Note: the PDK is modified. The flow below ran on IHP SG13G2 with a modified .lib file, in which the cells' delays, pin capacitances and power were randomly rescaled. The results are therefore not those of the original IHP SG13G2. The other PDK files (.lef, .gds, wire RC) are unchanged.

<file path="src/rtl/hamming_secded_pipe.sv">
// rtl/hamming_secded_pipe.sv - two-stage pipelined Hamming SEC-DED decoder with error counters
module hamming_secded_pipe #(
    parameter  int DATA_W = 8,
    parameter  int CNT_W  = 8,
    localparam int PAR_W  = (DATA_W <= 4)  ? 3 :
                            (DATA_W <= 11) ? 4 :
                            (DATA_W <= 26) ? 5 : 6,
    localparam int N      = DATA_W + PAR_W,
    localparam int CW     = N + 1
) (
    input  logic              clk,
    input  logic              rst_n,
    input  logic              in_valid,
    output logic              in_ready,
    input  logic [CW-1:0]     in_code,
    output logic              out_valid,
    input  logic              out_ready,
    output logic [DATA_W-1:0] out_data,
    output logic [1:0]        out_err,
    output logic [PAR_W-1:0]  out_syndrome,
    output logic [CNT_W-1:0]  corr_cnt,
    output logic [CNT_W-1:0]  unc_cnt,
    input  logic              cnt_clr
);

    localparam logic [1:0] ERR_NONE = 2'b00;
    localparam logic [1:0] ERR_CORR = 2'b01;
    localparam logic [1:0] ERR_UNC  = 2'b10;
    localparam logic [1:0] ERR_OVRL = 2'b11;

    logic              s2_adv;
    logic              s1_adv;

    logic              s1_valid_q, s1_valid_d;
    logic [CW-1:0]     s1_code_q,  s1_code_d;
    logic [PAR_W-1:0]  s1_syn_q,   s1_syn_d;
    logic              s1_par_q,   s1_par_d;

    logic              out_valid_q, out_valid_d;
    logic [DATA_W-1:0] out_data_q,  out_data_d;
    logic [1:0]        out_err_q,   out_err_d;
    logic [PAR_W-1:0]  out_syn_q,   out_syn_d;
    logic [CNT_W-1:0]  corr_cnt_q,  corr_cnt_d;
    logic [CNT_W-1:0]  unc_cnt_q,   unc_cnt_d;

    logic [PAR_W-1:0]  syn_in;
    logic              syn_in_range;
    logic [1:0]        err_x;
    logic [CW-1:0]     fixed_code;
    logic [DATA_W-1:0] data_x;

    assign s2_adv   = !out_valid_q || out_ready;
    assign s1_adv   = !s1_valid_q || s2_adv;
    assign in_ready = s1_adv;

    always_comb begin
        syn_in = '0;
        for (int p = 1; p <= N; p++) begin
            if (in_code[CW-p]) begin
                syn_in = syn_in ^ PAR_W'(p);
            end
        end
    end

    always_comb begin
        s1_valid_d = s1_valid_q;
        s1_code_d  = s1_code_q;
        s1_syn_d   = s1_syn_q;
        s1_par_d   = s1_par_q;
        if (s1_adv) begin
            s1_valid_d = in_valid;
            if (in_valid) begin
                s1_code_d = in_code;
                s1_syn_d  = syn_in;
                s1_par_d  = ^in_code;
            end
        end
    end

    // A non-zero syndrome beyond N cannot name a real bit, so it is treated as uncorrectable.
    assign syn_in_range = (int'(s1_syn_q) <= N);

    always_comb begin
        if (s1_syn_q == '0) begin
            err_x = s1_par_q ? ERR_OVRL : ERR_NONE;
        end else if (s1_par_q && syn_in_range) begin
            err_x = ERR_CORR;
        end else begin
            err_x = ERR_UNC;
        end
    end

    // Data positions are shifted in ascending order, so position 3 ends up in the MSB.
    always_comb begin
        fixed_code = s1_code_q;
        data_x     = '0;
        for (int p = 1; p <= N; p++) begin
            if (err_x == ERR_CORR && int'(s1_syn_q) == p) begin
                fixed_code[CW-p] = ~s1_code_q[CW-p];
            end
        end
        for (int p = 1; p <= N; p++) begin
            if ((p & (p - 1)) != 0) begin
                data_x = {data_x[DATA_W-2:0], fixed_code[CW-p]};
            end
        end
    end

    always_comb begin
        out_valid_d = out_valid_q;
        out_data_d  = out_data_q;
        out_err_d   = out_err_q;
        out_syn_d   = out_syn_q;
        if (s2_adv) begin
            out_valid_d = s1_valid_q;
            if (s1_valid_q) begin
                out_data_d = data_x;
                out_err_d  = err_x;
                out_syn_d  = s1_syn_q;
            end
        end
    end

    always_comb begin
        corr_cnt_d = corr_cnt_q;
        unc_cnt_d  = unc_cnt_q;
        if (cnt_clr) begin
            corr_cnt_d = '0;
            unc_cnt_d  = '0;
        end else if (out_valid_q && out_ready) begin
            if (out_err_q == ERR_CORR || out_err_q == ERR_OVRL) begin
                if (corr_cnt_q != '1) begin
                    corr_cnt_d = corr_cnt_q + CNT_W'(1);
                end
            end else if (out_err_q == ERR_UNC) begin
                if (unc_cnt_q != '1) begin
                    unc_cnt_d = unc_cnt_q + CNT_W'(1);
                end
            end
        end
    end

    always_ff @(posedge clk or negedge rst_n) begin
        if (!rst_n) begin
            s1_valid_q  <= 1'b0;
            s1_code_q   <= '0;
            s1_syn_q    <= '0;
            s1_par_q    <= 1'b0;
            out_valid_q <= 1'b0;
            out_data_q  <= '0;
            out_err_q   <= '0;
            out_syn_q   <= '0;
            corr_cnt_q  <= '0;
            unc_cnt_q   <= '0;
        end else begin
            s1_valid_q  <= s1_valid_d;
            s1_code_q   <= s1_code_d;
            s1_syn_q    <= s1_syn_d;
            s1_par_q    <= s1_par_d;
            out_valid_q <= out_valid_d;
            out_data_q  <= out_data_d;
            out_err_q   <= out_err_d;
            out_syn_q   <= out_syn_d;
            corr_cnt_q  <= corr_cnt_d;
            unc_cnt_q   <= unc_cnt_d;
        end
    end

    assign out_valid    = out_valid_q;
    assign out_data     = out_data_q;
    assign out_err      = out_err_q;
    assign out_syndrome = out_syn_q;
    assign corr_cnt     = corr_cnt_q;
    assign unc_cnt      = unc_cnt_q;

endmodule
</file>
<file path="config.mk">
export PLATFORM = ihp-sg13g2
export DESIGN_NAME = hamming_secded_pipe
export DESIGN_NICKNAME = d
export VERILOG_FILES = /design/src/rtl/hamming_secded_pipe.sv
export SDC_FILE = /design/constraint.sdc
export NUM_CORES = 1
export LEC_CHECK = 0
export BUFFER_PORTS_ARGS = -buffer_cell sg13g2_buf_2
export CORE_MARGIN = 24
export CORE_UTILIZATION = 45
export CTS_BUF_LIST = sg13g2_buf_8
export CTS_CLUSTER_DIAMETER = 100
export DETAILED_ROUTE_END_ITERATION = 10
export HOLD_SLACK_MARGIN = 0.08
export LIB_FILES = /design/modified/sg13g2_stdcell_typ_1p20V_25C.lib
export PLACE_DENSITY = 0.68
export SETUP_SLACK_MARGIN = 0.02
export SLEW_MARGIN = 20
export SYNTH_ARGS = -nofsm -noshare
export SYNTH_HDL_FRONTEND = slang
export SYNTH_SLANG_ARGS = --single-unit
</file>
<file path="constraint.sdc">
create_clock -name clk -period 2.4 [get_ports clk]
set_input_delay 0.24 -clock clk [delete_from_list [all_inputs] [get_ports clk]]
set_output_delay 0.24 -clock clk [all_outputs]
set_load 0.05 [all_outputs]
</file>
<file path="ihp-sg13g2_excerpts/config.mk">
# Some lines of ihp-sg13g2/config.mk
# The design's config.mk overrides what is set with ?=.
export DONT_USE_CELLS += \
sg13g2_lgcp_1 \
sg13g2_sighold \
sg13g2_slgcp_1 \
sg13g2_dfrbp_2
export MIN_ROUTING_LAYER    ?= Metal2
export MAX_ROUTING_LAYER    ?= Metal5
</file>
<file path="ihp-sg13g2_excerpts/tech.lef">
# Some lines of ihp-sg13g2/lef/sg13g2_tech.lef
LAYER Metal2
  TYPE ROUTING ;
  DIRECTION VERTICAL ;
  PITCH 0.48 ;
  WIDTH 0.20 ;
END Metal2
LAYER Metal3
  TYPE ROUTING ;
  DIRECTION HORIZONTAL ;
  PITCH 0.42 ;
  WIDTH 0.20 ;
END Metal3
LAYER Metal4
  TYPE ROUTING ;
  DIRECTION VERTICAL ;
  PITCH 0.48 ;
  WIDTH 0.20 ;
END Metal4
LAYER Metal5
  TYPE ROUTING ;
  DIRECTION HORIZONTAL ;
  PITCH 0.42 ;
  WIDTH 0.20 ;
END Metal5
# Some lines of ihp-sg13g2/lef/sg13g2_stdcell.lef
SITE CoreSite
  CLASS CORE ;
  SIZE 0.48 BY 3.78 ;
END CoreSite
</file>
<file path="ihp-sg13g2_excerpts/setRC.tcl">
# Some lines of ihp-sg13g2/setRC.tcl
# Resistance in kohm and capacitance in pF, per um of wire. Final timing uses extracted values instead.
set_layer_rc -layer Metal2 -resistance 2.53519E-03 -capacitance 1.69121E-04
set_layer_rc -layer Metal3 -resistance 1.54329E-03 -capacitance 1.82832E-04
set_layer_rc -layer Metal4 -resistance 6.31424E-04 -capacitance 1.66454E-04
set_layer_rc -layer Metal5 -resistance 6.84051E-04 -capacitance 8.57431E-05
set_wire_rc -signal -resistance 2.07259E-03 -capacitance 1.73072E-04
set_wire_rc -clock -resistance 2.48603E-03 -capacitance 1.44812E-04
</file>
<file path="ihp-sg13g2_excerpts/modified/cells.lib">
/* Modified .lib (not the original IHP SG13G2 values) */
/* An excerpt, not the whole library; the values are the modified ones that the flow read. Cells:
   for some kinds of gate, the type with the most total area after synthesis of the first run. It
   also covers part of the worst setup path after layout of the first run. Some of that path's arcs
   have their delay table, with only the index points near the path's slews and loads. Of an arc's
   conditions, only those that set its delay on the path are kept. The other tables are samples, cut
   to their first index points. Other cells, attributes and tables are omitted. */
/* /design/modified/sg13g2_stdcell_typ_1p20V_25C.lib (modified) */
library (sg13g2_stdcell_typ_1p20V_25C) {
  delay_model : table_lookup;
  capacitive_load_unit (1,pf);
  leakage_power_unit : "1pW";
  time_unit : "1ns";
  voltage_unit : "1V";
  input_threshold_pct_fall : 50;
  input_threshold_pct_rise : 50;
  nom_voltage : 1.2;
  output_threshold_pct_fall : 50;
  output_threshold_pct_rise : 50;
  slew_lower_threshold_pct_fall : 20;
  slew_lower_threshold_pct_rise : 20;
  slew_upper_threshold_pct_fall : 80;
  slew_upper_threshold_pct_rise : 80;
  power_lut_template (POWER_7x7ds1) {
    variable_1 : input_transition_time;
    variable_2 : total_output_net_capacitance;
  }
  lu_table_template (TIMING_DELAY_7x7ds1) {
    variable_1 : input_net_transition;
    variable_2 : total_output_net_capacitance;
  }
  power_lut_template (passive_POWER_7x1ds1) {
    variable_1 : input_transition_time;
  }
  cell (sg13g2_a21oi_1) {
    area : 9.072;
    cell_leakage_power : 130.504;
    pin (Y) {
      direction : "output";
      function : "!((A1*A2)+B1)";
      timing () {
        related_pin : "A1";
        timing_sense : negative_unate;
        timing_type : combinational;
        cell_rise (TIMING_DELAY_7x7ds1) {
          index_1 ("0.0186, 0.0966, 0.174");
          index_2 ("0.001, 0.0234, 0.039");
          values ( \
            "0.0609833, 0.232314, 0.349357", \
            "0.0944421, 0.274511, 0.392105", \
            "0.112758, 0.309988, 0.429078" \
          );
        }
      }
    }
    pin (A1) {
      direction : "input";
      capacitance : 0.00213988;
    }
    pin (A2) {
      direction : "input";
      capacitance : 0.00216514;
    }
    pin (B1) {
      direction : "input";
      capacitance : 0.00204359;
    }
  }
  cell (sg13g2_and4_1) {
    area : 14.5152;
    cell_leakage_power : 174.695;
    pin (X) {
      direction : "output";
      function : "(A*B*C*D)";
      timing () {
        related_pin : "A";
        timing_sense : positive_unate;
        timing_type : combinational;
        cell_rise (TIMING_DELAY_7x7ds1) {
          index_1 ("0.0186, 0.0966, 0.174");
          index_2 ("0.001, 0.0234");
          values ( \
            "0.164985, 0.285142", \
            "0.208597, 0.329749", \
            "0.244216, 0.366698" \
          );
        }
      }
    }
    pin (A) {
      direction : "input";
      capacitance : 0.00225128;
    }
    pin (B) {
      direction : "input";
      capacitance : 0.002371;
    }
    pin (C) {
      direction : "input";
      capacitance : 0.00236663;
    }
    pin (D) {
      direction : "input";
      capacitance : 0.00237419;
    }
  }
  cell (sg13g2_buf_16) {
    area : 45.36;
    cell_leakage_power : 1814.86;
    pin (X) {
      direction : "output";
      function : "A";
    }
    pin (A) {
      direction : "input";
      capacitance : 0.0173909;
    }
  }
  cell (sg13g2_buf_4) {
    area : 14.5152;
    pin (X) {
      direction : "output";
      function : "A";
      timing () {
        related_pin : "A";
        timing_sense : positive_unate;
        timing_type : combinational;
        cell_rise (TIMING_DELAY_7x7ds1) {
          index_1 ("0.0186, 0.0966");
          index_2 ("0.001, 0.0936, 0.156");
          values ( \
            "0.100625, 0.20799, 0.270501", \
            "0.159838, 0.268883, 0.331069" \
          );
        }
      }
    }
    pin (A) {
      direction : "input";
      capacitance : 0.00377619;
    }
  }
  cell (sg13g2_dfrbpq_1) {
    area : 48.9888;
    cell_leakage_power : 510.516;
    pin (Q) {
      direction : "output";
      function : "IQ";
      timing () {
        related_pin : "CLK";
        timing_sense : non_unate;
        timing_type : rising_edge;
        cell_rise (TIMING_DELAY_7x7ds1) {
          index_1 ("0.0186, 0.0966, 0.174");
          index_2 ("0.001, 0.0234");
          values ( \
            "0.186011, 0.263652", \
            "0.230721, 0.309045", \
            "0.261267, 0.339448" \
          );
        }
      }
    }
    pin (CLK) {
      direction : "input";
      capacitance : 0.00268659;
      internal_power () {
        rise_power (passive_POWER_7x1ds1) {
          index_1 ("0.0186, 0.0966");
          values ( \
            "0.0159074, 0.0153511" \
          );
        }
      }
    }
    pin (D) {
      direction : "input";
      capacitance : 0.00137703;
    }
    pin (RESET_B) {
      direction : "input";
      capacitance : 0.00493406;
    }
    ff (IQ,IQN) {
      clear : "RESET_B'";
      clocked_on : "CLK";
      next_state : "D";
    }
  }
  cell (sg13g2_inv_1) {
    area : 5.4432;
    cell_leakage_power : 93.2447;
    pin (Y) {
      direction : "output";
      function : "!(A)";
      timing () {
        related_pin : "A";
        timing_sense : negative_unate;
        timing_type : combinational;
        cell_rise (TIMING_DELAY_7x7ds1) {
          index_1 ("0.0186, 0.0966");
          index_2 ("0.001, 0.0234");
          values ( \
            "0.0234438, 0.0967825", \
            "0.0454101, 0.145212" \
          );
        }
      }
    }
    pin (A) {
      direction : "input";
      capacitance : 0.00249468;
    }
  }
  cell (sg13g2_mux2_1) {
    area : 18.144;
    cell_leakage_power : 263.583;
    pin (X) {
      direction : "output";
      function : "(!S*A0)+(S*A1)";
      timing () {
        related_pin : "A0";
        timing_sense : positive_unate;
        timing_type : combinational;
        cell_rise (TIMING_DELAY_7x7ds1) {
          index_1 ("0.0186, 0.0966, 0.174");
          index_2 ("0.001, 0.0234, 0.039");
          values ( \
            "0.0956479, 0.181146, 0.234887", \
            "0.138643, 0.224544, 0.278402", \
            "0.167901, 0.254883, 0.308914" \
          );
        }
      }
      internal_power () {
        related_pin : "S";
        rise_power (POWER_7x7ds1) {
          index_1 ("0.0186, 0.0966, 0.174");
          index_2 ("0.001, 0.0234");
          values ( \
            "0.0134336, 0.0139969", \
            "0.0132984, 0.0138332", \
            "0.0132523, 0.0136822" \
          );
        }
      }
    }
    pin (A0) {
      direction : "input";
      capacitance : 0.00250249;
    }
    pin (A1) {
      direction : "input";
      capacitance : 0.00259615;
    }
    pin (S) {
      direction : "input";
      capacitance : 0.00454528;
    }
  }
  cell (sg13g2_nand2_1) {
    area : 7.2576;
    cell_leakage_power : 69.8712;
    pin (Y) {
      direction : "output";
      function : "!(A*B)";
    }
    pin (A) {
      direction : "input";
      capacitance : 0.00196243;
    }
    pin (B) {
      direction : "input";
      capacitance : 0.00202512;
    }
  }
  cell (sg13g2_nand2b_1) {
    area : 9.072;
    pin (Y) {
      direction : "output";
      function : "!(!A_N*B)";
      timing () {
        related_pin : "B";
        timing_sense : negative_unate;
        timing_type : combinational;
        cell_fall (TIMING_DELAY_7x7ds1) {
          index_1 ("0.0186, 0.0966");
          index_2 ("0.001, 0.0234");
          values ( \
            "0.03142, 0.10998", \
            "0.0507704, 0.139412" \
          );
        }
      }
    }
    pin (A_N) {
      direction : "input";
      capacitance : 0.00152468;
    }
    pin (B) {
      direction : "input";
      capacitance : 0.00205725;
    }
  }
  cell (sg13g2_nor2_1) {
    area : 7.2576;
    cell_leakage_power : 119.41;
    pin (Y) {
      direction : "output";
      function : "!(A+B)";
      timing () {
        related_pin : "A";
        timing_sense : negative_unate;
        timing_type : combinational;
        cell_rise (TIMING_DELAY_7x7ds1) {
          index_1 ("0.0186, 0.0966, 0.174");
          index_2 ("0.001, 0.0234, 0.039");
          values ( \
            "0.0427869, 0.176375, 0.26795", \
            "0.0669228, 0.208121, 0.300003", \
            "0.0800374, 0.23582, 0.328875" \
          );
        }
      }
    }
    pin (A) {
      direction : "input";
      capacitance : 0.00206766;
    }
    pin (B) {
      direction : "input";
      capacitance : 0.00198496;
    }
  }
  cell (sg13g2_o21ai_1) {
    area : 9.072;
    cell_leakage_power : 105.111;
    pin (Y) {
      direction : "output";
      function : "!((A1+A2)*B1)";
      timing () {
        related_pin : "B1";
        timing_sense : negative_unate;
        timing_type : combinational;
        when : "(!A1 * A2)";
        cell_rise (TIMING_DELAY_7x7ds1) {
          index_1 ("0.0186, 0.0966");
          index_2 ("0.001, 0.0234");
          values ( \
            "0.0264734, 0.104902", \
            "0.0504919, 0.148729" \
          );
        }
      }
    }
    pin (A1) {
      direction : "input";
      capacitance : 0.00313554;
    }
    pin (A2) {
      direction : "input";
      capacitance : 0.00310676;
    }
    pin (B1) {
      direction : "input";
      capacitance : 0.00298496;
    }
  }
  cell (sg13g2_xnor2_1) {
    area : 14.5152;
    cell_leakage_power : 148.023;
    pin (Y) {
      direction : "output";
      function : "!(A^B)";
      timing () {
        related_pin : "A";
        timing_sense : non_unate;
        timing_type : combinational;
        cell_rise (TIMING_DELAY_7x7ds1) {
          index_1 ("0.0186, 0.0966");
          index_2 ("0.001, 0.0234, 0.039");
          values ( \
            "0.0484125, 0.165909, 0.245949", \
            "0.0729246, 0.194539, 0.274902" \
          );
        }
      }
      internal_power () {
        related_pin : "B";
        rise_power (POWER_7x7ds1) {
          index_1 ("0.0186, 0.0966, 0.174");
          index_2 ("0.001, 0.0234, 0.039");
          values ( \
            "0.00946605, 0.0094267, 0.00921194", \
            "0.00906479, 0.00925239, 0.0092068", \
            "0.00907143, 0.00926898, 0.00920354" \
          );
        }
      }
    }
    pin (A) {
      direction : "input";
      capacitance : 0.0037666;
    }
    pin (B) {
      direction : "input";
      capacitance : 0.00340917;
    }
  }
}
</file>
The following results are with the modified .lib, not the original.
---- Word level (Yosys, flattened, before mapping) ----
Index checks and enable logic that the tools add are counted.
word-level totals
  output and inout port bits .............. 32
  bits of input ports ..................... 18
  register bits after elaboration ......... 48
operators by class
  add/sub/neg operators ................... 2
  mux-type cells .......................... 32
  bitwise operators ....................... 19
  eq/ne operators ......................... 15
  reductions and logical operators ........ 26
  $lt $le $gt $ge ......................... 1
operators by type and width
  operator                                                number
  2-to-1 mux 8 bit                                        9
  == test 4 bit (second input constant)                   6
  2-to-1 mux 4 bit                                        5
  adder 8 x 1 -> 8 bit (second input constant)            2
  inequality test 8 bit (second input constant)           2
  XOR reduction 13 bit                                    1
  2-to-1 mux 3 bit                                        4
  NOT 2 bit                                               6
  logical AND 1 bit                                       10
  2-to-1 mux 2 bit                                        5
  nonzero test 2 bit                                      5
  2-to-1 mux 1 bit                                        9
  == test 4 x 3 -> 1 bit (second input constant)          2
  NOT 1 bit                                               8
  NOT 3 bit                                               2
  == test 2 x 1 -> 1 bit (second input constant)          2
  == test 2 bit (second input constant)                   2
  less-or-equal comparator 4 bit (second input constant)  1
  zero test 4 bit                                         1
  AND reduction 2 bit                                     2
  AND reduction 4 bit                                     1
  logical OR 1 bit                                        3
  NOT 1 bit (first input constant)                        3
  AND reduction 3 bit                                     1
  other kinds (2)                                         3

---- Depth between registers and ports, before layout ----
Gate-level depths: netlist of the first run.
  depth in word-level cells ............... 20
  gate-level depth with buffers ........... 6
  depth with buffers taken out ............ 5

---- Worst setup path before layout of the first run ----
OpenSTA, ideal clock, no wires.
  path kind ............................... flip-flop to flip-flop
  from .................................... register out_valid_q, in the netlist out_valid
  to ...................................... register s1_code_q[2]
  library setup time ...................... 0.148 ns
  path slack .............................. 0.941 ns
  arrival ................................. 1.311 ns
  stages on the path, launching flop included .. 6
  cell sequence ........................... dfrbpq_1 -> nand3b_1 -> nand2_2 -> buf_8 -> buf_16 -> mux2_1
between the ends
  cells in the longest elaborated chain, start to end .. 4
RTL lines
  element                        line  RTL
  from (decl)                    39    logic out_valid_q, out_valid_d;
  from (signal assigned)         160   out_valid_q <= out_valid_d;
  zero test 1 bit                52    assign s2_adv = !out_valid_q || out_ready;
  logical OR 1 bit               52
  logical OR 1 bit               53    assign s1_adv = !s1_valid_q || s2_adv;
  via in_ready                   14    output logic in_ready,
  AND reduction 2 bit (no line)  --
  to (signal assigned)           157   s1_code_q <= s1_code_d;
  to (decl)                      35    logic [CW-1:0] s1_code_q, s1_code_d;
The timed path passes the listed nets, and every way through them passes these cells.
A chain may end at the register's enable or synchronous reset.

---- Worst setup path in the final report of the first run ----
  from .................................... register out_valid_q, in the netlist out_valid
  to ...................................... register out_data_q[5], in the netlist out_data[5]
between the ends
  cells in the longest elaborated chain, start to end .. 3
RTL lines
  element                        line  RTL
  zero test 1 bit                52
  logical OR 1 bit               52
  AND reduction 2 bit (no line)  --
  to (signal assigned)           161   out_data_q <= out_data_d;
  to (decl)                      40    logic [DATA_W-1:0] out_data_q, out_data_d;
Every way passes these cells.

---- Cells and area after synthesis of the first run, for the excerpt's cell types ----
instances and area
  cell type         number  area of all instances (sq um)
  dfrbpq_1          45      2204.5
  xnor2_1           38      551.6
  mux2_1            13      235.9
  nor2_1            28      203.2
  nand2_1           23      166.9
  o21ai_1           16      145.2
  buf_16            1       45.4
  nand2b_1          5       45.4
  inv_1             8       43.5
  and4_1            2       29.0
  a21oi_1           2       18.1
  buf_4             1       14.5
  other types (15)  36      402.8
  all cells         218     4106.0

---- Worst setup path after layout of the first run, arc by arc ----
With extracted wires. A load is pins plus wire; the timer also models wire resistance, so a delay can differ from the table's value at that load.
launch
  path kind ............................... flip-flop to flip-flop
  launch clock arrival .................... 0.2574 ns
arc by arc
  cell type  timing arc  transitions   input wire delay (ns)  input transition (ns)  load capacitance (pF)  cell delay (ns)  arrival at the output (ns)
  dfrbpq_1   CLK to Q    rise to rise  0.0000                 0.0418                 0.0168                 0.2540           0.5114
  nand2b_1   B to Y      rise to fall  0.0001                 0.0905                 0.0062                 0.0694           0.5810
  nand2_1    B to Y      fall to rise  0.0001                 0.0451                 0.0137                 0.0620           0.6430
  buf_4      A to X      rise to rise  0.0001                 0.0583                 0.0280                 0.1621           0.8052
  buf_1      A to X      rise to rise  0.0005                 0.0631                 0.0170                 0.1641           0.9699
  buf_1      A to X      rise to rise  0.0002                 0.1096                 0.0217                 0.2100           1.1801
  nand2_1    B to Y      rise to fall  0.0000                 0.1369                 0.0038                 0.0676           1.2477
  o21ai_1    B1 to Y     fall to rise  0.0000                 0.0386                 0.0033                 0.0413           1.2890
end of the path
  arrival ................................. 1.2890 ns
  data required time ...................... 2.5049 ns
  path slack .............................. 1.2158 ns

The following results are with the modified .lib, not the original.
==> impl_metrics.json, run 1 <==
{
  "status": "finished clean",
  "cts-hold-fix-buffers": 0,
  "synth_area_leaders": "dfrbpq_1 (54%), xnor2_1 (13%), mux2_1 (5.7%), nor2_1 (4.9%), nand2_1 (4.1%)",
  "r2r-start": "out_valid",
  "cts_buffer_depth": 2,
  "hold_depth": 2,
  "cp.arrival_ps": 1290,
  "maxCapViolCount": 0,
  "hp-start": "cnt_clr",
  "rrSetupSlack_ps": 1220,
  "path_class": "register to register",
  "combPwrFrac": 0.177,
  "r2r_end": "out_data[5]",
  "die_y_um": 144,
  "die_w_um": 144,
  "hold_viol": 0,
  "p_int_uw": 2170,
  "max_slew_margin": 0.877,
  "synth_fp_nets": 236,
  "drt_iter0_markers": 67,
  "cp-end-kind": "register",
  "synthTopCellsByCount": "dfrbpq_1 (45), xnor2_1 (38), nor2_1 (28)",
  "ff_latch_area_um2": 2200,
  "synth.most_common_cell": "dfrbpq_1",
  "power_switching_uw": 509,
  "ys_types": 27,
  "initial_core_util": 0.474,
  "dr_wl_metal4_um": 73,
  "portBuffers": 49,
  "crit_chain": "nand2b_1 > nand2_1 > buf_4 > buf_1 > buf_1 > nand2_1 > o21ai_1",
  "finClkSkew_ps": 2.77,
  "sw_frac_of_total": 0.190,
  "ys_warn_count": 1,
  "vias": 1541,
  "worstPathRequired_ps": 2500,
  "die-area_um2": 20600,
  "finalCritPeriodShare": 0.493,
  "rr_worst_depth": 7,
  "ir_worst_vdd_uv": 4570,
  "ios": 50,
  "root_buffer": "buf_8",
  "start_kind": "register",
  "p_clk_frac": 0.166,
  "flow.area_growth_from_synthesis_pct": 16.5,
  "slowest_delay_ps": 250,
  "critPathMaxFanout": 8,
  "dr.pass1.iters": 4,
  "setup_viol_count_final": 0,
  "cts_resized": 0,
  "cts_tree": "done",
  "detailed_place_hpwl_mm": 5.39,
  "numCtsBuffers": 9,
  "antennaDiodeCount": 0,
  "drc": 0,
  "final_nets": 305,
  "antenna_found_initial": 0,
  "grt_max_degree": 9,
  "grt_pass1_wl_mm": 10.1,
  "drv_fanout": 0,
  "place.gp.congestion": 0.496,
  "hold-path-endpoint": "corr_cnt[6]",
  "placed_cells": 276,
  "insertion_delay_ps": 260,
  "max_freq_mhz": 844,
  "cts.clk_slew.worst_paths_ps": 40,
  "finalNonFillerCells": 288,
  "htree_num_levels": 3,
  "wl_metal3_mm": 2.98,
  "clock_sinks": 45,
  "min_period_ps": 1180,
  "drt-metal2-wl_mm": 3.60,
  "wl_mm": 6.66,
  "rsz0062_at_grt": "no",
  "fin_setup_tns_ps": 0,
  "seq_power_share": 0.657,
  "synth.largest_area_cell": "dfrbpq_1",
  "slew_viol_final": 0,
  "grtUsageTotal": 0.0460,
  "syn_inst": 218,
  "multi_input_area_um2": 1740,
  "crit_slowest_cell": "dfrbpq_1",
  "worstMarginPinSlew_ps": 309,
  "synth_top_area_share": 0.537,
  "synth_seq_cells": 45,
  "synth_seq_area_share": 0.537,
  "taps": 0,
  "cellPowerDensity_nw_per_um2": 560,
  "syn_area_per_cell_um2": 18.8,
  "hold_class": "primary input to register",
  "cts_setup_buffers": 0,
  "drive_above_1_share": 0.215,
  "grt_pass1_vias": 1609,
  "viasPerCell": 5.35,
  "syn_area_um2": 4110,
  "n_fill_cell": 475,
  "drt-wirelength-per-cell_um": 23.1,
  "synth_ff_type": "dfrbpq_1",
  "antenna_left": 0,
  "fp-row-count": 24,
  "p_leak_uw": 0.256,
  "grt_overflow": 0,
  "core_um2": 8670
}
==> logic make-up after synthesis <==
family | count (synthesis) | share of synthesized area
flops | 45 | 0.537
buf+inv | 15 | 0.0393
mux | 13 | 0.0574
simple gates | 83 | 0.171
xor+xnor | 42 | 0.148
compound gates | 20 | 0.0468
==> layer usage <==
| layer | part of all wire | GRT usage |
|---|---|---|
| Metal2 | 0.54 | 0.116 |
| Metal3 | 0.45 | 0.0730 |
| Metal4 | 0.011 | 0 |
| Metal5 | 0.0011 | 0 |
==> sequential cells by signal, summed over array words and instances, names as in the netlist <==
| register | count |
|---|---|
| unc_cnt | 8 |
| out_syndrome | 4 |
| s1_code_q | 8 |
| s1_valid_q | 1 |
| corr_cnt | 8 |
| out_err | 2 |
| s1_par_q | 1 |
| out_data | 8 |
| s1_syn_q | 4 |
| out_valid | 1 |
==> area by class of cell <==
type | instances | area share
inverter | 8 | 0.00910
clock inverter | 3 | 0.00341
timing repair buffer | 65 | 0.119
multi-input combinational | 158 | 0.364
sequential | 45 | 0.461
clock buffer | 9 | 0.0444
==> how the worst max path moves through the flow <==
| stage | cells past startpoint | slack (ps) | to | startpoint |
|---|---|---|---|---|
| CTS | 7 | 1220 | out_data[5] | out_valid |
| global route | 7 | 1090 | out_data[5] | out_valid |
| floorplan | 5 | 940 | s1_code_q[2] | out_valid |
| global placement | 3 | 1120 | s1_code_q[4] | rst_n |
| finish | 7 | 1220 | out_data[5] | out_valid |
| detailed placement | 3 | 1100 | s1_code_q[2] | rst_n |
==> worst max-delay path: cells and delay by family, from the launching register on <==
family | cells | cell delay, ps
AOI/OAI and AO/OA | 1 | 40
buffers and inverters | 3 | 530
DFF | 1 | 250
and+or+nand+nor | 3 | 200
==> layout by cell type, fill, tap and decap left out, drive strengths merged <==
master and count:
xor2 4, nor4 4, and4 2, xnor2 38, a221oi 1, nand3b 2
buf 74, a21o 1, nand3 3, nand2b 5, nand2 24, dfrbpq 45
nor2b 1, a21oi 2, nand4 4, nor3 9, inv 11, mux2 13
o21ai 16, nor2 28, and2 1
==> power groups by stage <==
stage	clock [uW]	combinational [uW]	sequential (uW)
after floorplan	0	223	1900
after global placement	0	478	1780
after detailed placement	0	482	1780
after CTS	455	483	1760
after global routing	484	517	1780
final	444	476	1760
==> metrics by stage <==
| step | util | area [um^2] | setup WS [ps] | hold slack, ps | power [uW] |
|---|---|---|---|---|---|
| 6_report | 0.552 | 4780 | 1220 | 158 | 2680 |
| 5_1_grt | 0.552 | 4780 | 1090 | 150 | 2780 |
| 4_1_cts | 0.552 | 4780 | 1220 | 149 | 2700 |
| 3_5_place_dp | 0.526 | 4560 | 1100 | 302 | 2260 |
| 3_3_place_gp | 0.526 | 4560 | 1120 | 301 | 2260 |
| 2_1_floorplan | - | 4110 | 941 | 290 | 2130 |
Note: power is estimated with default switching activity, not from simulation.
==> inputs of run 2 (changes only) <==
clock period = 1.2 ns   (was 2.4 ns; I/O delays follow)
The following results are with the modified .lib, not the original.
==> impl_metrics.json, run 2 (synthesis gave the netlist of run 1 again) <==
{
  "final_cell_mix": "buf_2 (50), dfrbpq_1 (44), xnor2_1 (38)",
  "die_w_um": 144,
  "drv_fanout": 0,
  "viasPerCell": 5.38,
  "numCtsBuffers": 9,
  "grt_pass1_wl_mm": 10.7,
  "holdWs_ps": 98.7,
  "taps": 0,
  "rrSetupSlack_ps": 170,
  "path_class": "primary input to register",
  "wl_mm": 6.68,
  "grt_overflow": 0,
  "min_period_ps": 1100,
  "p_leak_uw": 0.252,
  "vias": 1582,
  "cellPowerDensity_nw_per_um2": 1110,
  "slew_viol_final": 0,
  "flow.area_growth_from_synthesis_pct": 18.7,
  "fp-row-count": 24,
  "detailed_place_hpwl_mm": 5.43,
  "worstMarginPinSlew_ps": 299,
  "finClkSkew_ps": 3.43,
  "cp.arrival_ps": 1220,
  "setup_slack_ps": 97.5,
  "root_buffer": "buf_8",
  "finalCritPeriodShare": 0.919,
  "dp_slack_ps": 29.0,
  "htree_num_levels": 3,
  "drt_iter0_markers": 52,
  "hold_viol": 0,
  "cts_buffer_depth": 2,
  "portBuffers": 49,
  "final_nets": 307,
  "place.gp.congestion": 0.505,
  "grt_use_metal3": 0.0787,
  "dr.pass1.iters": 4,
  "hold_class": "primary input to register",
  "drive_above_1_share": 0.228,
  "worstPathRequired_ps": 1320,
  "initial_core_util": 0.474,
  "fin_setup_tns_ps": 0,
  "layout_commonest_cell": "buf_2",
  "ff_latch_area_um2": 2210,
  "grt_util_metal4": 0,
  "status": "finished clean",
  "die_y_um": 144,
  "clock_sinks": 45,
  "critPathMaxFanout": 8,
  "grtUsageTotal": 0.0482,
  "drc": 0,
  "cts_tree": "done",
  "start_kind": "primary input",
  "finalCoreUtilization": 0.562,
  "insertion_delay_ps": 260,
  "rsz0062_at_grt": "no",
  "busiest_layer": "Metal2",
  "cp-end-kind": "register",
  "die-area_um2": 20600,
  "n_fill_cell": 474,
  "antennaDiodeCount": 0,
  "place_area_um2": 4580,
  "multi_input_area_um2": 1740,
  "ios": 50,
  "antenna_left": 0,
  "cts.clk_slew.worst_paths_ps": 40,
  "setup_viol_count_final": 0,
  "core_um2": 8670,
  "max_freq_mhz": 907,
  "drt-wirelength-per-cell_um": 22.7,
  "design_area_um2": 4870,
  "max_slew_margin": 0.881,
  "grtUsagemetal2": 0.119,
  "ir_worst_vdd_uv": 9160,
  "grt_max_degree": 9,
  "antenna_found_initial": 0,
  "maxCapViolCount": 0,
  "grt_pass1_vias": 1705
}
run 2: final timing paths:
check / cells after the start / end / startpoint
worst max-delay path: 5 / s1_code_q[8] / in_valid
worst min-delay path: 3 / out_valid / out_ready
worst max register to register: 5 / unc_cnt[3] / unc_cnt[0]
worst min register to register: 2 / out_data[6] / out_data[6]
max in group asynchronous: 4 / out_err[0] / rst_n
min in group asynchronous: 1 / corr_cnt[7] / rst_n
run 2: worst max-delay path: stages:
cell and delay (ps):
dlygate4sd3_1 510, buf_2 120, nand2_2 70, buf_4 190, mux2_1 210
run 2: cell type report:
class | instances | share of cell area
sequential | 45 | 0.453
multi-input combinational | 158 | 0.357
timing repair buffer | 67 | 0.130
clock buffer | 9 | 0.0436
inverter | 8 | 0.00894
clock inverter | 7 | 0.00782
run 2: where the power goes:
group          switching, uW  internal [uW]
clock network            368            552
logic                    539            420
registers                128           3400
run 2: layer usage:
| layer | wire [um] | share of wire | up-vias |
|---|---|---|---|
| Metal1 | - | - | 906 |
| Metal2 | 3570 | 0.53 | 670 |
| Metal3 | 3070 | 0.46 | 6 |
| Metal4 | 38 | 0.0057 | 0 |
| Metal5 | 0 | 0 | - |
run 2: through the flow:
step / instances / total power [uW]
2_1_floorplan: 218 / 4260
3_3_place_gp: 274 / 4520
3_5_place_dp: 275 / 4530
4_1_cts: 293 / 5450
5_1_grt: 294 / 5610
6_report: 294 / 5410
run 2: what timing repair did:
item / in CTS / in global routing
setup buffers: 0 / 1
gates resized for setup: 0 / 0
hold endpoints to repair: 3 / 0
hold buffers: 2 / 0
setup endpoints to repair: 0 / 2
